File: src/rtl/button_array_dev.sv
// button_array_dev: memory-mapped pushbutton input device.
// Each channel is synchronised, debounced and turned into a single press
// event; events collect in a data-register mask and raise a level IRQ.
module button_array_dev #(
    parameter int unsigned N_CH            = 4,
    parameter int unsigned DEBOUNCE_CYCLES = 16
) (
    input  logic            clk,
    input  logic            rst,
    input  logic [N_CH-1:0] buttons,
    input  logic            dev_sel,
    input  logic            addr,
    input  logic            rd,
    input  logic            wr,
    input  logic [7:0]      wdata,
    output logic [7:0]      rdata,
    output logic            irq
);

    localparam int unsigned CNT_W = $clog2(DEBOUNCE_CYCLES + 1);
    localparam logic [CNT_W-1:0] CNT_MAX = CNT_W'(DEBOUNCE_CYCLES);

    typedef enum logic [1:0] {
        RELEASED     = 2'd0,
        PRESS_PEND   = 2'd1,
        PRESSED      = 2'd2,
        RELEASE_PEND = 2'd3
    } db_state_t;

    logic [N_CH-1:0] sync1;
    logic [N_CH-1:0] sync2;
    logic [N_CH-1:0] press_c;
    logic [N_CH-1:0] cap_c;
    logic [N_CH-1:0] mask;
    logic            ena;
    logic            ie;
    logic            dba;
    logic            of;

    logic            csr_wr_c;
    logic            csr_rd_c;
    logic            dr_rd_c;
    logic            cap_any_c;
    logic [7:0]      csr_c;
    logic            unused_wdata_c;

    // Two-flop synchroniser for the raw button levels
    always_ff @(posedge clk) begin
        if (rst) begin
            sync1 <= '0;
            sync2 <= '0;
        end else begin
            sync1 <= buttons;
            sync2 <= sync1;
        end
    end

    for (genvar i = 0; i < N_CH; i++) begin : g_ch
        db_state_t        state;
        logic [CNT_W-1:0] cnt;

        // Debounce FSM: a level change is accepted after DEBOUNCE_CYCLES+1 stable samples
        always_ff @(posedge clk) begin
            if (rst) begin
                state <= RELEASED;
                cnt   <= '0;
            end else begin
                case (state)
                    RELEASED: begin
                        if (sync2[i]) begin
                            state <= PRESS_PEND;
                            cnt   <= CNT_W'(1);
                        end
                    end
                    PRESS_PEND: begin
                        if (!sync2[i]) begin
                            state <= RELEASED;
                            cnt   <= '0;
                        end else if (cnt == CNT_MAX) begin
                            state <= PRESSED;
                            cnt   <= '0;
                        end else begin
                            cnt <= cnt + CNT_W'(1);
                        end
                    end
                    PRESSED: begin
                        if (!sync2[i]) begin
                            state <= RELEASE_PEND;
                            cnt   <= CNT_W'(1);
                        end
                    end
                    RELEASE_PEND: begin
                        if (sync2[i]) begin
                            state <= PRESSED;
                            cnt   <= '0;
                        end else if (cnt == CNT_MAX) begin
                            state <= RELEASED;
                            cnt   <= '0;
                        end else begin
                            cnt <= cnt + CNT_W'(1);
                        end
                    end
                    default: begin
                        state <= RELEASED;
                        cnt   <= '0;
                    end
                endcase
            end
        end

        // Press pulse on the edge that moves the FSM into PRESSED
        assign press_c[i] = (state == PRESS_PEND) && sync2[i] && (cnt == CNT_MAX);
    end

    // Bus decode; a simultaneous write suppresses the read
    assign csr_wr_c  = dev_sel & wr & ~addr;
    assign csr_rd_c  = dev_sel & rd & ~wr & ~addr;
    assign dr_rd_c   = dev_sel & rd & ~wr & addr;
    assign cap_c     = ena ? press_c : '0;
    assign cap_any_c = |cap_c;
    assign csr_c     = {3'b000, ena, ie, dba, of, 1'b0};

    // Write-data bits that have no register behind them
    assign unused_wdata_c = ^{wdata[7:5], wdata[2], wdata[0]};

    // CSR, event mask, read data and interrupt registers
    always_ff @(posedge clk) begin
        if (rst) begin
            ena   <= 1'b0;
            ie    <= 1'b0;
            dba   <= 1'b0;
            of    <= 1'b0;
            mask  <= '0;
            rdata <= 8'h00;
            irq   <= 1'b0;
        end else begin
            if (csr_wr_c) begin
                ena <= wdata[4];
                ie  <= wdata[3];
                if (wdata[1]) begin
                    of <= 1'b0;
                end
            end

            // A new event on top of an unread one overruns, unless it is being read now
            if (cap_any_c && dba && !dr_rd_c) begin
                of <= 1'b1;
            end

            if (csr_rd_c) begin
                rdata <= csr_c;
            end else if (dr_rd_c) begin
                rdata <= 8'(mask);
            end

            // A DR read restarts the mask with whatever presses land on the same edge
            if (dr_rd_c) begin
                mask <= cap_c;
                dba  <= cap_any_c;
            end else if (cap_any_c) begin
                mask <= mask | cap_c;
                dba  <= 1'b1;
            end

            irq <= ie & dba;
        end
    end

endmodule
File: config.mk
export PLATFORM = ihp-sg13g2
export DESIGN_NAME = button_array_dev
export DESIGN_NICKNAME = d
export VERILOG_FILES = /design/src/rtl/button_array_dev.sv
export SDC_FILE = /design/constraint.sdc
export NUM_CORES = 1
export LEC_CHECK = 0
export ABC_AREA = 1
export BUFFER_PORTS_ARGS = -buffer_cell sg13g2_buf_4
export CORE_MARGIN = 20
export CORE_UTILIZATION = 64
export CTS_BUF_LIST = sg13g2_buf_8
export CTS_CLUSTER_DIAMETER = 150
export DETAILED_ROUTE_END_ITERATION = 10
export PLACE_DENSITY = 0.89
export SLEW_MARGIN = 10
export SYNTH_ARGS = -nofsm -noshare
export SYNTH_HDL_FRONTEND = slang
export SYNTH_SLANG_ARGS = --single-unit
File: constraint.sdc
create_clock -name clk -period 1.85 [get_ports clk]
set_input_delay 0.0925 -clock clk [delete_from_list [all_inputs] [get_ports clk]]
set_output_delay 0.0925 -clock clk [all_outputs]
set_load 0.05 [all_outputs]
Yosys cells after proc, flatten, opt, wreduce, memory -nomap -nowiden
Cells that the tools add are included.
{ "op_classes": {"mux": 62, "n_addsub": 4, "bitwise": 10, "reduce_logical": 30, "eq_ne": 32} }
{ "op_table": {"columns": ["op", "count"], "rows": [
  ["$mux W5", 22],
  ["$pmux W5 S4", 4],
  ["$mux W2", 24],
  ["$pmux W2 S4", 4],
  ["$ne A3 B3 Y1 const B", 8],
  ["$add A5 B1 Y5 const B", 4],
  ["$eq A5 B5 Y1 const B", 4],
  ["$eq A2 B2 Y1 const B", 8],
  ["$ne A2 B2 Y1 const B", 8],
  ["$reduce_and A4 Y1", 4],
  ["$mux W4", 3],
  ["$logic_and A1 B1 Y1", 10],
  ["$reduce_and A2 Y1", 5],
  ["$eq A2 B1 Y1 const B", 4],
  ["$logic_not A2 Y1", 4],
  ["$reduce_bool A2 Y1", 4],
  ["$and A1 B1 Y1", 7],
  ["$mux W1", 5],
  ["$or A4 B4 Y4", 1],
  ["$reduce_or A4 Y1", 1],
  ["$not A1 Y1", 2],
  ["$reduce_or A2 Y1", 1],
  ["$logic_not A1 Y1", 1]
]} }
{ "word_totals": {"output_inout_bits": 9, "inputBits": 18, "regBits": 50, "word_cells": 156} }

Longest topological paths before layout
Gate-level depths: netlist (run 1).
{ "logic_depth": {"word_depth": 9, "mapped_depth": 8, "depth_no_buf": 8} }

Worst setup path before layout (run 1)
No wires, ideal clock.
{ "synth_timing": {"path_type": "register -> register", "from": "register g_ch[0].state[1]", "to": "register g_ch[0].cnt[4]", "path_stages_with_launch": 6, "path_slack_ns": 1.044, "required_time_ns": 1.716, "arrival_ns": 0.672, "path_cell_list": "dfrbpq_1 > xnor2_1 > nand2_2 > inv_2 > a21oi_1 > nor4_2"} }
{ "synth_via": {"elab_chain_cells": 3, "word_cells_on_any_way": 8, "classes_between": "eq/ne: 5; mux: 1; reduce/logical: 2"} }
{ "synth_rtl": {"columns": ["item", "line_no", "rtl"], "rows": [
  ["start: declaration", "59", "db_state_t state;"],
  ["start signal: assignment", "65", "state <= RELEASED;"],
  ["start signal: assignment", "71", "state <= PRESS_PEND;"],
  ["start signal: assignment", "77", "state <= RELEASED;"],
  ["$eq A2 B2 Y1 / $logic_not A2 Y1 (equally long branches)", "68", "case (state)"],
  ["$ne A2 B2 Y1 (no line)", null, null],
  ["$reduce_and A2 Y1 (no line)", null, null],
  ["end signal: assignment", "83", "cnt <= cnt + CNT_W'(1);"],
  ["end signal: assignment", "100", "cnt <= cnt + CNT_W'(1);"],
  ["end: declaration", "60", "logic [CNT_W-1:0] cnt;"]
]} }
Parallel ways exist; a longest one is shown, timed or not.
A chain may end at the register's enable or synchronous reset.

Worst setup path after layout (run 1)
{ "layout_timing": {"from": "register g_ch[1].cnt[0]", "to": "register g_ch[1].state[1]"} }
{ "layout_via": {"elab_chain_cells": 3, "word_cells_on_any_way": 4, "classes_between": "eq/ne: 3; reduce/logical: 1"} }
{ "layout_rtl": {"columns": ["item", "line_no", "rtl"], "rows": [
  ["start: declaration", "60", null],
  ["start signal: assignment", "83", null],
  ["start signal: assignment", "100", null],
  ["$eq A5 B5 Y1 (*)", "79, 96", null],
  ["$ne A3 B3 Y1 (no line)", null, null],
  ["$reduce_and A4 Y1 (no line) (*)", null, null],
  ["end signal: assignment", "77", null],
  ["end signal: assignment", "80", "state <= PRESSED;"],
  ["end signal: assignment", "97", "state <= RELEASED;"],
  ["end: declaration", "59", null]
]} }
Mark *: on every way between the ends. The rest lies on a longest branch, timed or not.

==> out/metrics.yaml, run 1 <==
slew_headroom_pct: 87.96
cts_max_level: 3
hold_viol: 0
first_pass_iters: 4
routed_wirelength_um: 6597
total_power_mw: 2.207
vias: 1870
utilization_pct: 80.01
critPathMaxFanout: 5
drv_cap: 0
placed_cells: 345
vdd_drop_max_mv: 2.556
wl_per_cell_um: 18.33
clk_latency_ns: 0.17
drive_above_1_share_pct: 10.28
die_h_um: 122.5
initial_core_util_pct: 66.92
endpoint_kind: "register"
core_area_um2: 6516
placed_area_um2: 4968
syn_avg_cell_area_um2: 15.63
antenna_found_initial: 0
num_antenna_cells: 0
yosysTopAreaCell: "dfrbpq_1"
yosysSeqAreaShare_pct: 56.18
fin_cells: 360
path_class: "register to register"
pre_cts_ws_ns: 0.8156
period_needed_ns: 0.9805
yosysTopAreaCellShare_pct: 56.18
tightest_slew_ns: 0.3018
status: "complete, no violations"
netlist_area_um2: 4360
dieArea_um2: 15010
area_growth_pct: 19.56
layout_setup_ws_ns: 0.8695
setup_tns_ns: 0
grt_first_pass_wirelength_um: 11220
design_area_um2: 5213
cts_buffers: 9
ys_seq_elements: 50
skew_ns: 0.002320
cts_root_buf: "buf_8"
postCtsSetupRepairBufs: 0
pin_count: 27
synth_cell_types: 25
dr.first_iter.drc_count: 82
ys_top_cells_by_area: "dfrbpq_1 56%, nor2_1 6.3%, nand2_1 5.5%"
route.detailed.drc: 0
first_global_vias: 1919
startpoint_type: "register"
cts_sinks: 50
cts.clk_slew.worst_paths_ns: 0.03
worstPathRequired_ns: 1.90
gp_congestion: 0.5221
hold_buffers: 0
drv_fanout: 0
die_x_um: 122.5
dp_hpwl_um: 4949
yosys_warnings: 1
portBuffers: 18
cts_tree: "done"
cts_resized: 0
drv_slew: 0
layout.nets: 374
overflow: 0
p_per_area_nw_per_um2: 423.4
antenna_left: 0
timing.fmax_mhz: 1020
grt_max_degree: 9
wl_metal4_um: 158
crit_arrival_ns: 1.03
syn_inst: 279
setup_violations: 0
viasPerCell: 5.194
whs_ns: 0.06963
wl_metal2_um: 3690
route.metal3.wl_um: 2748
rsz0062_at_grt: "no"
std_cell_rows: 21
grt.total_usage_pct: 6.476
num_tap_cells: 0
p_leak_nw: 113.2
final.period_utilization_pct: 53.00
cts_buffer_depth: 2
hold_path_class: "input port to register"
-- cells by family after synthesis --
kind of cell    count (synthesis)  synth area share, %
compound gates                 48                11.23
xor+xnor                        6                1.998
buf+inv                        48                6.492
flops                          50                56.18
other cells                     2               0.3329
simple gates                  125                23.76
-- synthesized netlist by cell type, drive strengths merged --
library cell   n
a21o           1
a21oi         22
a221oi         7
a22oi          7
and2           2
buf            9
dfrbpq        50
inv           39
nand2         34
nand2b         3
nand3         15
nand3b         1
nand4          1
nor2          44
nor2b         12
nor3          12
nor4           1
o21ai         11
tiehi          1
tielo          1
xnor2          6
-- metal layers --
metal,track usage (%),up-vias,share of wire (%)
Metal1,-,1052,-
Metal2,17.15,788,56
Metal3,9.565,30,42
Metal4,0.1854,0,2.4
Metal5,0,-,0
-- final cells by class --
cell class | count | area (um^2)
Sequential cell | 50 | 2449
Multi-Input combinational cell | 179 | 1613
Fill cell | 249 | 1303
Tie cell | 53 | 384.7
Timing Repair Buffer | 24 | 304.8
Inverter | 39 | 215.9
Clock buffer | 9 | 212.3
Clock inverter | 6 | 32.66
-- report_power, final --
part	total [mW]	internal [mW]	switching [mW]
Combinational	0.0804	0.0283	0.0520
Clock	0.635	0.368	0.267
Sequential	1.49	1.48	0.00932
-- flip-flops by register name, indices dropped and copies added, names as in the netlist --
signal / flops
g_ch.cnt: 20
g_ch.state: 8
rdata: 5
mask: 4
sync1: 4
sync2: 4
dba: 1
ena: 1
ie: 1
irq: 1
of: 1
-- critical path: stages, from the launching register on --
cell and delay, ns:
dfrbpq_1 0.21, nor2_1 0.10, nand3_1 0.18, nor2_1 0.20
o21ai_1 0.09, a21oi_1 0.07
-- placed cells by master (no fill, tap or decap) --
| master | count |
|---|---|
| nor3_1 | 12 |
| nand2_2 | 1 |
| nor2_1 | 38 |
| buf_8 | 9 |
| tielo | 3 |
| nand2_1 | 33 |
| inv_1 | 43 |
| a21oi_1 | 22 |
| nand3_1 | 15 |
| nand4_1 | 1 |
| o21ai_1 | 11 |
| a221oi_1 | 7 |
| dfrbpq_1 | 50 |
| xnor2_1 | 6 |
| nand2b_1 | 3 |
| nand3b_1 | 1 |
| nor2b_1 | 12 |
| inv_2 | 2 |
| nor2_2 | 6 |
| buf_4 | 18 |
| a22oi_1 | 7 |
| buf_1 | 6 |
| and2_1 | 2 |
| nor4_2 | 1 |
| tiehi | 50 |
| a21o_1 | 1 |
-- final timing paths --
path | from | end | slack (ns) | depth (start not counted)
setup / recovery | g_ch[1].cnt[0]$_SDFFE_PP0P_ | g_ch[1].state[1]$_SDFFE_PP0P_ | 0.87 | 5
hold / removal | buttons[3] | sync1[3]$_SDFF_PP0_ | 0.07 | 2
setup reg to reg | g_ch[1].cnt[0]$_SDFFE_PP0P_ | g_ch[1].state[1]$_SDFFE_PP0P_ | 0.87 | 5
hold reg to reg | sync1[3]$_SDFF_PP0_ | sync2[3]$_SDFF_PP0_ | 0.26 | 1
No activity file was read; power rests on OpenSTA's default activity.
==> run 2: changes to the inputs <==
--- a/config.mk
+++ b/config.mk
@@ -8,11 +8,11 @@
 export ABC_AREA = 1
 export BUFFER_PORTS_ARGS = -buffer_cell sg13g2_buf_4
 export CORE_MARGIN = 20
-export CORE_UTILIZATION = 64
+export CORE_UTILIZATION = 59
 export CTS_BUF_LIST = sg13g2_buf_8
 export CTS_CLUSTER_DIAMETER = 150
 export DETAILED_ROUTE_END_ITERATION = 10
-export PLACE_DENSITY = 0.89
+export PLACE_DENSITY = 0.83
 export SLEW_MARGIN = 10
 export SYNTH_ARGS = -nofsm -noshare
 export SYNTH_HDL_FRONTEND = slang
==> constraint.sdc (replaced) <==
create_clock -name clk -period 1 [get_ports clk]
set_input_delay 0.05 -clock clk [delete_from_list [all_inputs] [get_ports clk]]
set_output_delay 0.05 -clock clk [all_outputs]
set_load 0.05 [all_outputs]
==> run 2 against run 1 <==
Effect of this change: worst setup slack worse by 0.82 ns; worst hold slack got worse by 0.044 ns; via count grew 8.3%; critical endpoint unchanged; combinational power up 100%; wire length up 6.0%; core utilization shrank 3.4 points; critical path type unchanged; highest routed layer unchanged; clock skew rose by 0.0022 ns.
==> out/metrics.yaml, run 2 (same netlist as run 1, synthesis figures left out) <==
pre_cts_ws_ns: 0.01699  # -0.7986 ns
area_growth_pct: 24.84
hold_viol: 0  # unchanged
antenna_left: 0  # unchanged
cts_tree: "done"
vdd_drop_max_mv: 9.647  # +280%
gp_congestion: 0.4959  # -5.0%
grt_first_pass_wirelength_um: 10790  # -3.9%
layout_setup_ws_ns: 0.05116  # -0.8183 ns
final.period_utilization_pct: 94.88  # +42 points
hold_path_class: "input port to register"
max_stage_delay_ns: 0.21  # about the same
grt.total_usage_pct: 6.021  # -0.46 points
viasPerCell: 5.290  # +1.8%
worstPathRequired_ns: 1.04  # -0.86 ns
pin_count: 27  # unchanged
slowest_stage: "dfrbpq_1"
skew_ns: 0.004493  # +0.002173 ns
wl_per_cell_um: 18.26  # -0.36%
num_tap_cells: 0  # unchanged
p_per_area_nw_per_um2: 750.4  # +77%
die_x_um: 126.0  # +2.8%
mostFrequentLayoutCell: "tiehi"
utilization_pct: 76.61  # -3.4 points
endpoint_kind: "register"
grt_max_degree: 9  # unchanged
cts_buffers: 9  # unchanged
setup_violations: 0  # unchanged
cts.clk_slew.worst_paths_ns: 0.03  # about the same
path_class: "register to register"
route.detailed.drc: 0  # unchanged
overflow: 0  # unchanged
layout.nets: 397  # +6.1%
tightest_slew_ns: 0.2220  # -0.07980 ns
period_needed_ns: 0.9488  # -0.03168 ns
hold_buffers: 0  # unchanged
timing.fmax_mhz: 1054  # +3.3%
cts_sinks: 50  # unchanged
path_common_cell: "nor2_2"
routed_wirelength_um: 6993  # +6.0%
p_leak_nw: 133.4  # +18%
initial_core_util_pct: 61.36  # -5.6 points
drv_fanout: 0  # unchanged
r2r_slack_ns: 0.05  # -0.82 ns
reg_top3: "g_ch.cnt: 20 flops, g_ch.state: 8 flops, rdata: 5 flops"
drv_cap: 0  # unchanged
route.metal3.wl_um: 2624  # -4.5%
core_area_um2: 7105  # +9.1%
startpoint_type: "register"
cts_buffer_depth: 2  # unchanged
wl_metal4_um: 359  # +130%
dieArea_um2: 15870  # +5.7%
std_cell_rows: 22  # +4.8%
vias: 2026  # +8.3%
num_antenna_cells: 0  # unchanged
portBuffers: 18  # unchanged
cts_root_buf: "buf_8"
path_cells: "nor2_2 > nand3_1 > buf_1 > nor2_2 > o21ai_1 > a21oi_1"
cts_max_level: 3  # unchanged
status: "complete, no violations"
die_h_um: 126.0  # +2.8%
critPathMaxFanout: 4  # -1
first_pass_iters: 4  # unchanged
antenna_found_initial: 0  # unchanged
largest_register: "g_ch.cnt"
drv_slew: 0  # unchanged
dp_hpwl_um: 5155  # +4.2%
rsz0062_at_grt: "yes"
dr.first_iter.drc_count: 120  # +46%
crit_arrival_ns: 0.99  # -0.04 ns
slew_headroom_pct: 91.15  # +3.2 points
drive_above_1_share_pct: 14.36  # +4.1 points
largest_reg_flops: 20  # unchanged
clk_latency_ns: 0.17  # about the same
layout_common_cells: "50 x tiehi, 49 x dfrbpq_1, 42 x inv_1, 33 x nand2_1, 29 x nor2_1"
first_global_vias: 1859  # -3.1%
wl_metal2_um: 4009  # +8.6%
==> run 2: changes by cell type in the layout (fill, tap and decap cells not counted) <==
cell      previous run  this run
buf_1                6        24
nor2_1              38        29
nor2_2               6        15
buf_2                0         3
buf_4               18        20
nor2b_1             12        10
nor2b_2              0         2
dfrbpq_1            50        49
dfrbpq_2             0         1
inv_1               43        42
inv_2                2         3
==> run 2: power breakdown <==
group          internal, mW  switching (mW)  total, mW
logic                0.0613           0.102      0.164
registers              2.74          0.0136       2.76
clock network         0.680           0.484       1.16
==> run 2: final timing paths <==
path                               start                       endpoint  depth (start not counted)
min                           buttons[3]            sync1[3]$_SDFF_PP0_                          2
max reg2reg  g_ch[1].cnt[1]$_SDFFE_PP0P_  g_ch[1].state[1]$_SDFFE_PP0P_                          6
min reg2reg          sync1[2]$_SDFF_PP0_            sync2[2]$_SDFF_PP0_                          1
max          g_ch[1].cnt[1]$_SDFFE_PP0P_  g_ch[1].state[1]$_SDFFE_PP0P_                          6
==> run 2: stage by stage <==
| stage | hold slack (ns) | cells | power (mW) | area, um^2 | setup TNS [ns] |
|---|---|---|---|---|---|
| 6_report | 0.02587 | 383 | 4.085 | 5443 | 0 |
| 5_1_grt | 0.009082 | 383 | 4.199 | 5443 | -0.1265 |
| 4_1_cts | 0.01686 | 368 | 4.101 | 5274 | 0 |
| 3_5_place_dp | 0.2038 | 353 | 2.933 | 5030 | 0 |
| 3_3_place_gp | 0.2038 | 353 | 2.929 | 5030 | 0 |
| 2_1_floorplan | 0.1401 | 330 | 2.880 | 4730 | 0 |
==> run 2: layer usage <==
layer	part of all wire (%)	GRT usage, %	vias up
Metal5	0	0	-
Metal4	5.1	0.1198	0
Metal3	38	8.450	78
Metal2	57	16.59	852
Metal1	-	-	1096
==> run 2: what timing repair did <==
action                     CTS  global route
resized for setup            0            14
setup endpoints to repair    0            11
setup buffers                0            15
==> run 2: layout make-up <==
class	instances	area [um^2]
Sequential cell	50	2451
Fill cell	307	1662
Multi-Input combinational cell	179	1653
Timing Repair Buffer	47	491.7
Tie cell	53	384.7
Inverter	39	217.7
Clock buffer	9	212.3
Clock inverter	6	32.66
==> run 2: worst max-delay path: cells and delay by family (launching register included) <==
kind                   cells  cell delay [ns]
buffers and inverters      1             0.11
AO/OA/AOI/OAI              2             0.17
flip-flops                 1             0.21
AND/OR/NAND/NOR            3             0.34
